### src/rtl/seg_scan_decoder.sv
// Purpose: rebuild complete 8-digit frames from a scanned SEL/SEG 7-seg bus and flag scan/glyph faults.
// Latency: 2 registered input stages + SETTLE_CNT dwell to capture; frame visible 2 cycles after its last capture.
// Backpressure: none; the bus is passively observed and frames/errors are emitted as 1-cycle pulses.
module seg_scan_decoder #(
  parameter int SETTLE_CNT     = 16,
  parameter int FRAME_TMO      = 2_000_000,
  parameter bit SEG_ACTIVE_LOW = 1'b1,
  parameter bit SEL_ACTIVE_LOW = 1'b0
) (
  input  logic        Clk,
  input  logic        Reset_n,
  input  logic [7:0]  SEL,
  input  logic [7:0]  SEG,
  output logic [31:0] Digits,
  output logic [7:0]  Dp,
  output logic [7:0]  Blank,
  output logic        Frame_valid,
  output logic        Frame_err,
  output logic [1:0]  Err_code
);

  localparam int             TW        = $clog2(FRAME_TMO + 1);
  localparam logic [7:0]     SETTLE_V  = 8'(SETTLE_CNT);
  localparam logic [7:0]     SETTLE_M1 = 8'(SETTLE_CNT - 1);
  localparam logic [TW-1:0]  TMO_M1    = TW'(FRAME_TMO - 1);

  logic [7:0]    s_sel, s_seg;        // normalised (active-high) inputs
  logic [7:0]    p_sel, p_seg;        // previous-cycle copy for change detection
  logic [7:0]    stab_cnt;
  logic [TW-1:0] tmo_cnt;
  logic [7:0]    mask;
  logic [7:0]    mask_nxt;
  logic [31:0]   sh_dig;
  logic [7:0]    sh_dp, sh_blank;

  logic          changed, cap_evt, sel_onehot;
  logic [2:0]    sel_pos;
  logic          glyph_ok, glyph_blank;
  logic [3:0]    glyph_nib;
  logic          tmo_hit, frame_done, cap_ok, err_sel, err_glyph;

  // Register the raw bus once and fold away the polarity parameters.
  always_ff @(posedge Clk or negedge Reset_n) begin
    if (!Reset_n) begin
      s_sel <= '0;
      s_seg <= '0;
      p_sel <= '0;
      p_seg <= '0;
    end else begin
      s_sel <= SEL_ACTIVE_LOW ? ~SEL : SEL;
      s_seg <= SEG_ACTIVE_LOW ? ~SEG : SEG;
      p_sel <= s_sel;
      p_seg <= s_seg;
    end
  end

  assign changed = ({s_sel, s_seg} != {p_sel, p_seg});
  // Fires only on the step into SETTLE_CNT, so a long dwell captures once.
  assign cap_evt = !changed && (stab_cnt == SETTLE_M1);

  // Dwell counter: restarts on any bus change, saturates at the settle threshold.
  always_ff @(posedge Clk or negedge Reset_n) begin
    if (!Reset_n)                   stab_cnt <= '0;
    else if (changed)               stab_cnt <= '0;
    else if (stab_cnt != SETTLE_V)  stab_cnt <= stab_cnt + 8'd1;
  end

  // Select decode: one-hot test and position encoder.
  always_comb begin
    sel_onehot = (s_sel != 8'd0) && ((s_sel & (s_sel - 8'd1)) == 8'd0);
    sel_pos    = 3'd0;
    for (int i = 0; i < 8; i++) begin
      if (s_sel[i]) sel_pos = 3'(i);
    end
  end

  // Glyph decode from g..a to hex nibble; all-dark is a legal blank.
  always_comb begin
    glyph_ok    = 1'b1;
    glyph_blank = 1'b0;
    glyph_nib   = 4'h0;
    case (s_seg[6:0])
      7'h3F: glyph_nib = 4'h0;
      7'h06: glyph_nib = 4'h1;
      7'h5B: glyph_nib = 4'h2;
      7'h4F: glyph_nib = 4'h3;
      7'h66: glyph_nib = 4'h4;
      7'h6D: glyph_nib = 4'h5;
      7'h7D: glyph_nib = 4'h6;
      7'h07: glyph_nib = 4'h7;
      7'h7F: glyph_nib = 4'h8;
      7'h6F: glyph_nib = 4'h9;
      7'h77: glyph_nib = 4'hA;
      7'h7C: glyph_nib = 4'hB;
      7'h39: glyph_nib = 4'hC;
      7'h5E: glyph_nib = 4'hD;
      7'h79: glyph_nib = 4'hE;
      7'h71: glyph_nib = 4'hF;
      7'h00: glyph_blank = 1'b1;
      default: glyph_ok = 1'b0;
    endcase
  end

  // Event arbitration: timeout beats any capture in the same cycle.
  always_comb begin
    frame_done = (mask == 8'hFF);
    tmo_hit    = (mask != 8'd0) && !frame_done && (tmo_cnt == TMO_M1);
    cap_ok     = cap_evt && !tmo_hit && sel_onehot && glyph_ok;
    err_sel    = cap_evt && !tmo_hit && (s_sel != 8'd0) && !sel_onehot;
    err_glyph  = cap_evt && !tmo_hit && sel_onehot && !glyph_ok;
    mask_nxt   = frame_done ? 8'd0 : mask;
    if (tmo_hit)     mask_nxt = 8'd0;
    else if (cap_ok) mask_nxt[sel_pos] = 1'b1;
  end

  // Capture mask, shadow frame and collection timeout.
  always_ff @(posedge Clk or negedge Reset_n) begin
    if (!Reset_n) begin
      mask     <= '0;
      tmo_cnt  <= '0;
      sh_dig   <= '0;
      sh_dp    <= '0;
      sh_blank <= '0;
    end else begin
      mask <= mask_nxt;
      if (mask == 8'd0 || frame_done || tmo_hit) tmo_cnt <= '0;
      else                                       tmo_cnt <= tmo_cnt + 1'b1;
      if (cap_ok) begin
        sh_dig[4*sel_pos +: 4] <= glyph_nib;
        sh_dp[sel_pos]         <= s_seg[7];
        sh_blank[sel_pos]      <= glyph_blank;
      end
    end
  end

  // Publish whole frames atomically and report faults with a sticky cause code.
  always_ff @(posedge Clk or negedge Reset_n) begin
    if (!Reset_n) begin
      Digits      <= '0;
      Dp          <= '0;
      Blank       <= '0;
      Frame_valid <= 1'b0;
      Frame_err   <= 1'b0;
      Err_code    <= 2'd0;
    end else begin
      Frame_valid <= frame_done;
      Frame_err   <= tmo_hit || err_sel || err_glyph;
      if (frame_done) begin
        Digits <= sh_dig;
        Dp     <= sh_dp;
        Blank  <= sh_blank;
      end
      if (tmo_hit)        Err_code <= 2'd3;
      else if (err_sel)   Err_code <= 2'd1;
      else if (err_glyph) Err_code <= 2'd2;
    end
  end

endmodule

### config.mk
export PLATFORM = asap7
export DESIGN_NAME = seg_scan_decoder
export DESIGN_NICKNAME = d
export VERILOG_FILES = /design/src/rtl/seg_scan_decoder.sv
export SDC_FILE = /design/constraint.sdc
export NUM_CORES = 1
export LEC_CHECK = 0
export ABC_AREA = 1
export BUFFER_PORTS_ARGS = -buffer_cell BUFx2_ASAP7_75t_R
export CAP_MARGIN = 20
export CORE_UTILIZATION = 51
export CORNER = TC
export DETAILED_ROUTE_END_ITERATION = 10
export GPL_TIMING_DRIVEN = 0
export PLACE_DENSITY_LB_ADDON = 0.15
export REMOVE_ABC_BUFFERS = 1
export SLEW_MARGIN = 0
export SYNTH_ARGS = -nofsm -noshare
export SYNTH_HDL_FRONTEND = slang
export SYNTH_SLANG_ARGS = --single-unit
export TNS_END_PERCENT = 20
### constraint.sdc
# times in ps, capacitances in fF
create_clock -name Clk -period 425 [get_ports Clk]
set_input_delay 21.25 -clock Clk [delete_from_list [all_inputs] [get_ports Clk]]
set_output_delay 21.25 -clock Clk [all_outputs]
set_load 0.5 [all_outputs]
==> out/results.txt, run 1 <==
clock slew at the register clock pins of the worst setup and hold paths: 17 ps
WL M4: 174 um
Finish-stage setup viols: 0
max-slew violation count: 0
DRT antenna net count: 0
share of cells above drive strength 1: 0.219
required time of the critical path: 488 ps
Vias: 8,401
Synth area leader: DFFASRHQNx1
# DRC: 0
vias in the first global route: 8,014
hold_sp: SEG[3]
Skew-Pair Late Insertion Delay: 90 ps
DR WL/cell: 1.61 um
worst slew pin tran: 150 ps
Pwr per Cell Area: 4730 nW/um2
crit path launch: s_seg[1]
Die W: 18.2 um
clk buf depth: 2
Die Ht: 18.2 um
synth top area cells: DFFASRHQNx1 48%, NAND2x1 8.1%, NOR2x1 7.5%, NAND3x1 7.4%, INVx1 5.7%
H-tree depth: 4
Final nets: 1,281
main flop type after synthesis: DFFASRHQNx1
Starting Density: 0.521
hold_ws: 2.67 ps
Max Cap Viol: 0
Final TNS setup: 0 ps
worst vdd ir: 2.28 mV
drt initial violations: 150
total track usage: 0.0870
first-pass GRT wire length: 3760 um
Crit Path Max Fanout: 11
Initial DRT Pass Iterations: 4
Syn-to-layout area delta: 20.6%
HP Class: in2reg
Worst slew margin: 0.533
clk_skew: 11.4 ps
Tcrit/Tclk final: 0.938
DIE AREA: 332 um2
kind of critical path: reg2reg
Hold Path End: s_seg[3]
Period minus WS final: 399 ps
Cell Area, Synth: 134 um2
CTS Buf Count: 17
WP data arrival: 461 ps
clock root buffer: BUFx4
largest net degree at the start of global routing: 70
Lkg Pwr: 116 nW
RR Endpoint: sh_dig[2]
wirelength, routed: 2240 um
number of stages on the worst hold path: 6
CP Launch Type: flip-flop
post-synth top area share: 0.477
register-to-register setup slack: 26 ps
I/O pin total: 70
Syn Inst Count: 943
post-synth cell types: 35
Clock Sinks: 169
Reg2Reg Depth: 12
outcome: complete, no violations
unrepaired setup endpoints after global routing: false
M2 wire length: 880 um
FFs w/ async S/R, synth: 1.00
core area: 258 um2
std cell rows: 59
Antenna Diode Count: 0
gpl congestion: 0.533
final hold violation count: 0
f_max: 2510 MHz
syn avg cell area: 0.143 um2
via density per instance: 6.03
wire length on M3: 1150 um
number of port buffers: 69
reg-to-reg startpoint: s_seg[1]
#FFs+latches synth: 169
TritonCTS clock tree: done
sequential-to-total area share from yosys stat: 0.477
Placed Cells: 1,275
Critical Path End Type: flip-flop
final core utilization: 0.628
Detailed Place HPWL: 1500 um
fin cells: 1,393
overflow left after global routing: 0
YS warnings: 1
-- power by group --
part / leakage, nW / internal (mW) / switching, mW
sequential: 24.9 / 0.278 / 0.00551
combinational: 83.9 / 0.0269 / 0.0477
clock: 7.44 / 0.217 / 0.190
total: 116 / 0.522 / 0.243
-- cells in the mapped netlist, types with 4 or more instances --
cell type,count
DFFASRHQNx1,169
OR2x2,9
OR3x1,9
INVx2,8
NOR2x2,7
AND3x1,31
AOI21x1,11
OAI21x1,61
BUFx6f,5
XNOR2x2,17
NOR3x1,7
NAND2x1,125
BUFx2,22
AO21x1,54
BUFx3,4
AND2x2,21
NAND3x1,62
INVx1,176
XOR2x2,4
AOI22x1,4
NOR2x1,115
-- how the worst max path moves through the flow --
| stage | slack [ps] | cells past startpoint | end |
|---|---|---|---|
| floorplan | -357 | 9 | sh_blank[0] |
| global placement | -477 | 9 | sh_dp[5] |
| detailed placement | -120 | 8 | sh_dig[11] |
| CTS | 8 | 9 | sh_dig[8] |
| global route | 13 | 12 | sh_dig[12] |
| finish | 26 | 12 | sh_dig[2] |
-- area by class of cell --
class                           instances  area, um2
Fill cell                            1405       96.0
Sequential cell                       169       64.1
Multi-Input combinational cell        555       59.1
Timing Repair Buffer                  165       14.1
Inverter                              186       8.34
Tie cell                              169       7.39
Clock buffer                           21       4.18
Tap cell                              118       3.44
Clock inverter                         10       1.39
-- placed cells by master (no fill, tap or decap), types with 2 or more instances in the layout --
cell type,Yosys,routed
OR3x1,9,9
XNOR2x2,17,17
TIEHIx1,1,169
NOR2x1,115,115
OA211x2,2,2
BUFx16f,0,2
BUFx24,0,2
BUFx2,22,146
INVx5,0,4
INVx3,1,4
AO21x1,54,54
NOR3x2,0,2
AOI211x1,2,2
AND2x2,21,21
BUFx10,0,22
OR2x2,9,9
BUFx3,4,5
OA21x2,3,3
NOR3x1,7,5
AOI21x1,11,11
AOI22x1,4,4
INVx1,176,175
NAND2x2,2,5
CKINVDCx5p33,0,2
OR4x1,2,2
OAI21x1,61,61
NAND3x1,62,62
AND3x1,31,31
NOR2x2,7,7
NAND2x1,125,125
INVx2,8,9
XOR2x2,4,4
DFFASRHQNx1,169,169
BUFx6f,5,7
-- kinds of logic (layout without fill, tap and decap cells) --
family                    count (synthesis)  after routing  share of synthesized area
AOI/OAI and AO/OA                       137            137                      0.109
xor gates and xnor gates                 21             21                     0.0251
buffers and inverters                   221            382                     0.0886
DFF                                     169            169                      0.477
other                                     1            169                   0.000325
and+or+nand+nor                         394            397                      0.301
-- flip-flops by register name, summed over array words and instances (netlist names) --
name         count
p_sel            8
p_seg            8
Digits          32
sh_dig          32
stab_cnt         8
s_seg            8
sh_blank         8
Dp               8
sh_dp            8
s_sel            8
mask             8
Frame_valid      1
tmo_cnt         21
Blank            8
Err_code         2
Frame_err        1
-- per-layer routing --
metal | vias up | GRT usage | part of all wire
M4 | 44 | 0.0236 | 0.078
M7 | - | 0 | 0
M6 | 0 | 0 | 0
M3 | 364 | 0.181 | 0.51
M2 | 4640 | 0.206 | 0.39
M5 | 0 | 0.0165 | 0.018
M1 | 3353 | - | -
-- worst max-delay path, stage by stage (launching register included) --
cell and delay [ps]:
DFFASRHQNx1 84, NOR2x1 31, INVx1 15, NOR2x1 23
OAI21x1 16, NAND2x1 20, NOR2x2 24, INVx4 27
NOR2x2 23, NOR2x2 26, BUFx3 45, NAND3x1 16
NAND2x1 14
-- through the flow --
stage | total power [mW] | area [um2] | setup slack, ps
3_5_place_dp | 0.352 | 149 | -120
2_1_floorplan | 0.334 | 138 | -357
5_1_grt | 0.788 | 162 | 13.0
6_report | 0.766 | 162 | 26.4
3_3_place_gp | 0.350 | 147 | -477
4_1_cts | 0.769 | 161 | 7.98
-- what timing repair did --
action                                  4_1_cts  5_1_grt
endpoints found under the setup margin       53       40
endpoints found under the hold margin        84        4
resized for setup                             4        2
hold buffers                                 76        2
pin swaps                                     3        2
cloned                                        3        0
setup buffers                                 3        3
Note: power is estimated with default switching activity, not from simulation.
==> inputs of run 2 (changes only) <==
CORE_UTILIZATION = 55   (was 51)
==> run 2 against run 1 <==
Via count fell by 0.24%; critical endpoint is now sh_dig[27]; largest power group unchanged; core utilization rose by 4.9 points; wire length fell by 1.3%.
==> out/results.txt, run 2 (synthesis gave the netlist of run 1 again) <==
outcome: complete, no violations
clk_skew: 8.04 ps
Final Power: 0.755 mW
register-to-register setup slack: 8 ps
crit-path cells: AND2x2 -> NAND2x1 -> NOR2x2 -> NOR2x1 -> NAND2x1 -> NOR2x1 -> NAND3x2 -> NAND2x2 -> OAI21x1 -> NAND2x1
std cell rows: 57
WP data arrival: 482 ps
reg-to-reg startpoint: s_seg[3]
Lkg Pwr: 116 nW
kind of critical path: reg2reg
crit path launch: s_seg[3]
Period minus WS final: 417 ps
vias in the first global route: 7,704
hold_sp: SEG[0]
Vias: 8,381
Worst slew margin: 0.467
unrepaired setup endpoints after global routing: true
clock root buffer: BUFx4
WL M4: 180 um
# DRC: 0
DIE AREA: 311 um2
clock slew at the register clock pins of the worst setup and hold paths: 18 ps
worst slew pin tran: 170 ps
drt initial violations: 141
TritonCTS clock tree: done
Crit Path Max Fanout: 24
CP max stage delay: 88 ps
Die W: 17.6 um
M2 wire length: 842 um
commonest cells after routing, fill and taps aside: 175 x INVx1, 169 x DFFASRHQNx1, 169 x TIEHIx1, 148 x BUFx2, 124 x NAND2x1
Initial DRT Pass Iterations: 3
Die Ht: 17.6 um
Finish-stage setup viols: 0
Hold Path End: s_seg[0]
Reg2Reg Depth: 10
Critical Path End Type: flip-flop
share of cells above drive strength 1: 0.219
clk buf depth: 2
Syn-to-layout area delta: 21.0%
gpl congestion: 0.537
Pwr per Cell Area: 4640 nW/um2
CTS Buf Count: 17
Starting Density: 0.560
M4 global-route usage: 0.0229
number of stages on the worst hold path: 6
required time of the critical path: 490 ps
Antenna Diode Count: 0
top flop regs: Digits (32), sh_dig (32), tmo_cnt (21)
max-slew violation count: 0
DR WL/cell: 1.59 um
gr busiest metal: M2
H-tree depth: 4
total track usage: 0.0908
wirelength, routed: 2210 um
DRT antenna net count: 0
worst vdd ir: 2.42 mV
final hold violation count: 0
Tcrit/Tclk final: 0.982
f_max: 2400 MHz
Max Cap Viol: 0
largest net degree at the start of global routing: 70
GRT M3 Usage: 0.190
via density per instance: 6.04
routing usage on M2: 0.214
wire length on M3: 1150 um
Crit path top cell by count: NAND2x1
number of port buffers: 69
overflow left after global routing: 0
HP Class: in2reg
core area: 240 um2
Clock Sinks: 169
Skew-Pair Late Insertion Delay: 88 ps
slowest cell on the critical path: DFFASRHQNx1
first-pass GRT wire length: 3660 um
Final nets: 1,278
RR Endpoint: sh_dig[27]
I/O pin total: 70
commonest non-fill, non-tap cell in the layout: INVx1
Detailed Place HPWL: 1520 um
CP Launch Type: flip-flop
final core utilization: 0.677
Final TNS setup: 0 ps
run 2: cell type report:
type                       instances  area [um2]
clock buffer                      18        3.44
timing repair buffer             164        14.1
tie                              169        7.39
inverter                         186        8.35
sequential                       169        64.1
tap                              114        3.32
fill                            1228        77.6
multi-input combinational        553        58.9
clock inverter                    14        3.02
run 2: critical path, delay by kind of cell (launching register included):
family           cells  cell delay (ps)
AO/OA/AOI/OAI        1               26
flip-flops           1               88
AND/OR/NAND/NOR      9              262
run 2: power by group:
| group | internal, mW | leakage (nW) | switching [mW] |
|---|---|---|---|
| clock network | 0.190 | 7.09 | 0.206 |
| registers | 0.278 | 24.9 | 0.00573 |
| logic | 0.0273 | 83.6 | 0.0475 |
run 2: through the flow:
step | hold WS, ps | setup WS (ps) | instance area, um2 | instances
finish | 2.35 | 7.60 | 163 | 1387
global route | 0.109 | -6.07 | 163 | 1387
CTS | 0.122 | 6.78 | 162 | 1378
global placement | 26.6 | -485 | 147 | 1259
detailed placement | 26.7 | -122 | 149 | 1271
floorplan | 0.0873 | -357 | 138 | 1076
run 2: what timing repair did:
action                                  4_1_cts  5_1_grt
hold buffers                                 70        9
pin swaps                                     2        2
setup buffers                                 4        0
hold endpoints to repair                     60       11
gates resized for setup                       4        3
endpoints found under the setup margin       53       48
gates cloned                                  1        0
run 2: how the worst max path moves through the flow:
| stage | slack [ps] | depth (start not counted) | to |
|---|---|---|---|
| 2_1_floorplan | -357 | 9 | sh_blank[0] |
| 3_3_place_gp | -485 | 9 | sh_dig[8] |
| 3_5_place_dp | -122 | 8 | sh_dig[10] |
| 4_1_cts | 7 | 9 | sh_dig[14] |
| 5_1_grt | -6 | 11 | sh_dig[6] |
| 6_report | 8 | 10 | sh_dig[27] |
run 2: routing by layer:
metal	share of wire	up-vias
M1	-	3346
M2	0.38	4610
M3	0.52	373
M4	0.081	52
M5	0.019	0
M6	0	0
M7	0	-
==> inputs of run 3 (changes only) <==
CORE_ASPECT_RATIO = 0.75   (was default)
CORE_UTILIZATION = 45   (was 55)
clock period = 530 ps   (was 425 ps; I/O delays follow)
==> run 3 against run 2 <==
Wire length up 4.0%; die area up 20%; combinational power down 24%; non-clock buffer count down 16; count of clock-buffer cells in the layout up 5; critical path depth down 2; critical endpoint is now sh_dig[20].
==> out/results.txt, run 3 (synthesis gave the netlist of run 1 again) <==
Detailed Place HPWL: 1590 um
fillcell total: 1,582
WP data arrival: 568 ps
post-route cell area: 159 um2
# DRC: 0
overflow left after global routing: 0
std cell rows: 55
DRT antenna net count: 0
final hold violation count: 0
Worst Path Buf+Inv: 1
GRT M3 Usage: 0.148
multi-input logic area: 58.4 um2
Lkg Pwr: 114 nW
routing usage on M2: 0.197
CTS Buf Count: 17
Tcrit/Tclk final: 0.952
Crit Path Max Fanout: 48
reg-to-reg startpoint: s_sel[7]
commonest cells after routing, fill and taps aside: 175 x INVx1, 169 x DFFASRHQNx1, 169 x TIEHIx1, 139 x BUFx2, 125 x NAND2x1
Pwr per Cell Area: 3750 nW/um2
Finish-stage setup viols: 0
via density per instance: 6.12
slowest cell on the critical path: NAND2x2
share of cells above drive strength 1: 0.205
worst vdd ir: 1.72 mV
f_max: 1980 MHz
Antenna Diode Count: 0
DR WL/cell: 1.68 um
max-slew violation count: 0
Final nets: 1,261
Final Power: 0.596 mW
clk_skew: 6.60 ps
clk buf depth: 2
crit path launch: s_sel[7]
first-pass GRT wire length: 3790 um
Skew-Pair Late Insertion Delay: 87 ps
CP Launch Type: flip-flop
DIE AREA: 372 um2
dpl cell area: 149 um2
Reg area: 64.1 um2
Period minus WS final: 504 ps
H-tree depth: 4
Critical Path End Type: flip-flop
outcome: complete, no violations
Starting Density: 0.454
CP max stage delay: 119 ps
clock root buffer: BUFx4
unrepaired setup endpoints after global routing: false
fin cells: 1,366
core area: 296 um2
clock slew at the register clock pins of the worst setup and hold paths: 17 ps
vias in the first global route: 7,840
hold_sp: SEG[0]
Clock Sinks: 169
kind of critical path: reg2reg
Placed Cells: 1,266
gr busiest metal: M2
Crit path top cell by count: NAND2x1
wirelength, routed: 2300 um
required time of the critical path: 594 ps
Syn-to-layout area delta: 18.4%
commonest non-fill, non-tap cell in the layout: INVx1
worst slew pin tran: 276 ps
gpl congestion: 0.539
drt initial violations: 163
number of port buffers: 69
crit-path cells: INVx2 -> NOR2x1 -> XOR2x2 -> NAND2x1 -> NOR3x1 -> NAND2x2 -> OAI21x1 -> NAND2x1
Worst slew margin: 0.138
TritonCTS clock tree: done
largest net degree at the start of global routing: 65
final core utilization: 0.538
M4 global-route usage: 0.0240
Vias: 8,355
Die W: 22.0 um
Die Ht: 17.0 um
Initial DRT Pass Iterations: 4
delay-heaviest family, CP: simple AND/OR/NAND/NOR gates
Max Cap Viol: 0
I/O pin total: 70
total track usage: 0.0787
Final TNS setup: 0 ps
HP Class: in2reg
top flop regs: Digits (32), sh_dig (32), tmo_cnt (21)
run 3: cell count changes in the layout (fill, tap and decap cells not counted), moves of 2 or more:
cell and delta:
CKINVDCx5p33 -2, NAND2x2 -2, CKINVDCx6p67 -4, BUFx6f -2, INVx4 +3, NOR3x1 +2, BUFx8 +3, NOR3x2 -2
BUFx3 -4, BUFx2 -9, INVx3 -2
run 3: routing by layer:
layer	vias up	routed length, um	share of wire
M2	4708	1020	0.44
M3	287	1080	0.47
M5	0	46	0.020
M7	-	0	0
M4	47	157	0.068
M1	3313	-	-
M6	0	0	0
run 3: worst paths after layout:
path                                    end  slack [ps]  depth (start not counted)
worst min-delay path               s_seg[0]           8                          6
max in group asynchronous          sh_dp[3]         420                          5
worst min register to register  tmo_cnt[11]          65                          1
worst max register to register   sh_dig[20]          26                          8
min in group asynchronous          s_seg[2]           8                          5
worst max-delay path             sh_dig[20]          26                          8
run 3: area by class of cell:
type                    count  share of cell area
tie cells                 169              0.0464
clock buffers              23              0.0258
repair buffers            148              0.0808
flip-flops and latches    169               0.403
multi-input cells         552               0.367
clock inverters             9             0.00504
well taps                 110              0.0202
inverters                 186              0.0524
run 3: timing repair:
action / 4_1_cts / 5_1_grt
hold endpoints to repair: 62 / 0
setup endpoints to repair: 47 / 0
hold buffers: 68 / 0
setup buffers: 0 / 0
gates resized for setup: 1 / 0
run 3: metrics by stage:
stage	worst slack [ps]	hold slack, ps
after CTS	32.2	2.97
after global placement	-378	31.9
after global routing	8.18	4.12
final	25.7	7.54
after detailed placement	-8.14	32.0
after floorplan	-252	5.34
run 3: worst min-delay path, cell delays in order:
cell   delay (ps)
BUFx2          13
BUFx2          15
BUFx2          15
BUFx2          16
INVx1           6
BUFx2          17
run 3: where the power goes:
| part | switching (mW) | internal (mW) |
|---|---|---|
| clock network | 0.146 | 0.164 |
| registers | 0.00506 | 0.223 |
| logic | 0.0367 | 0.0204 |
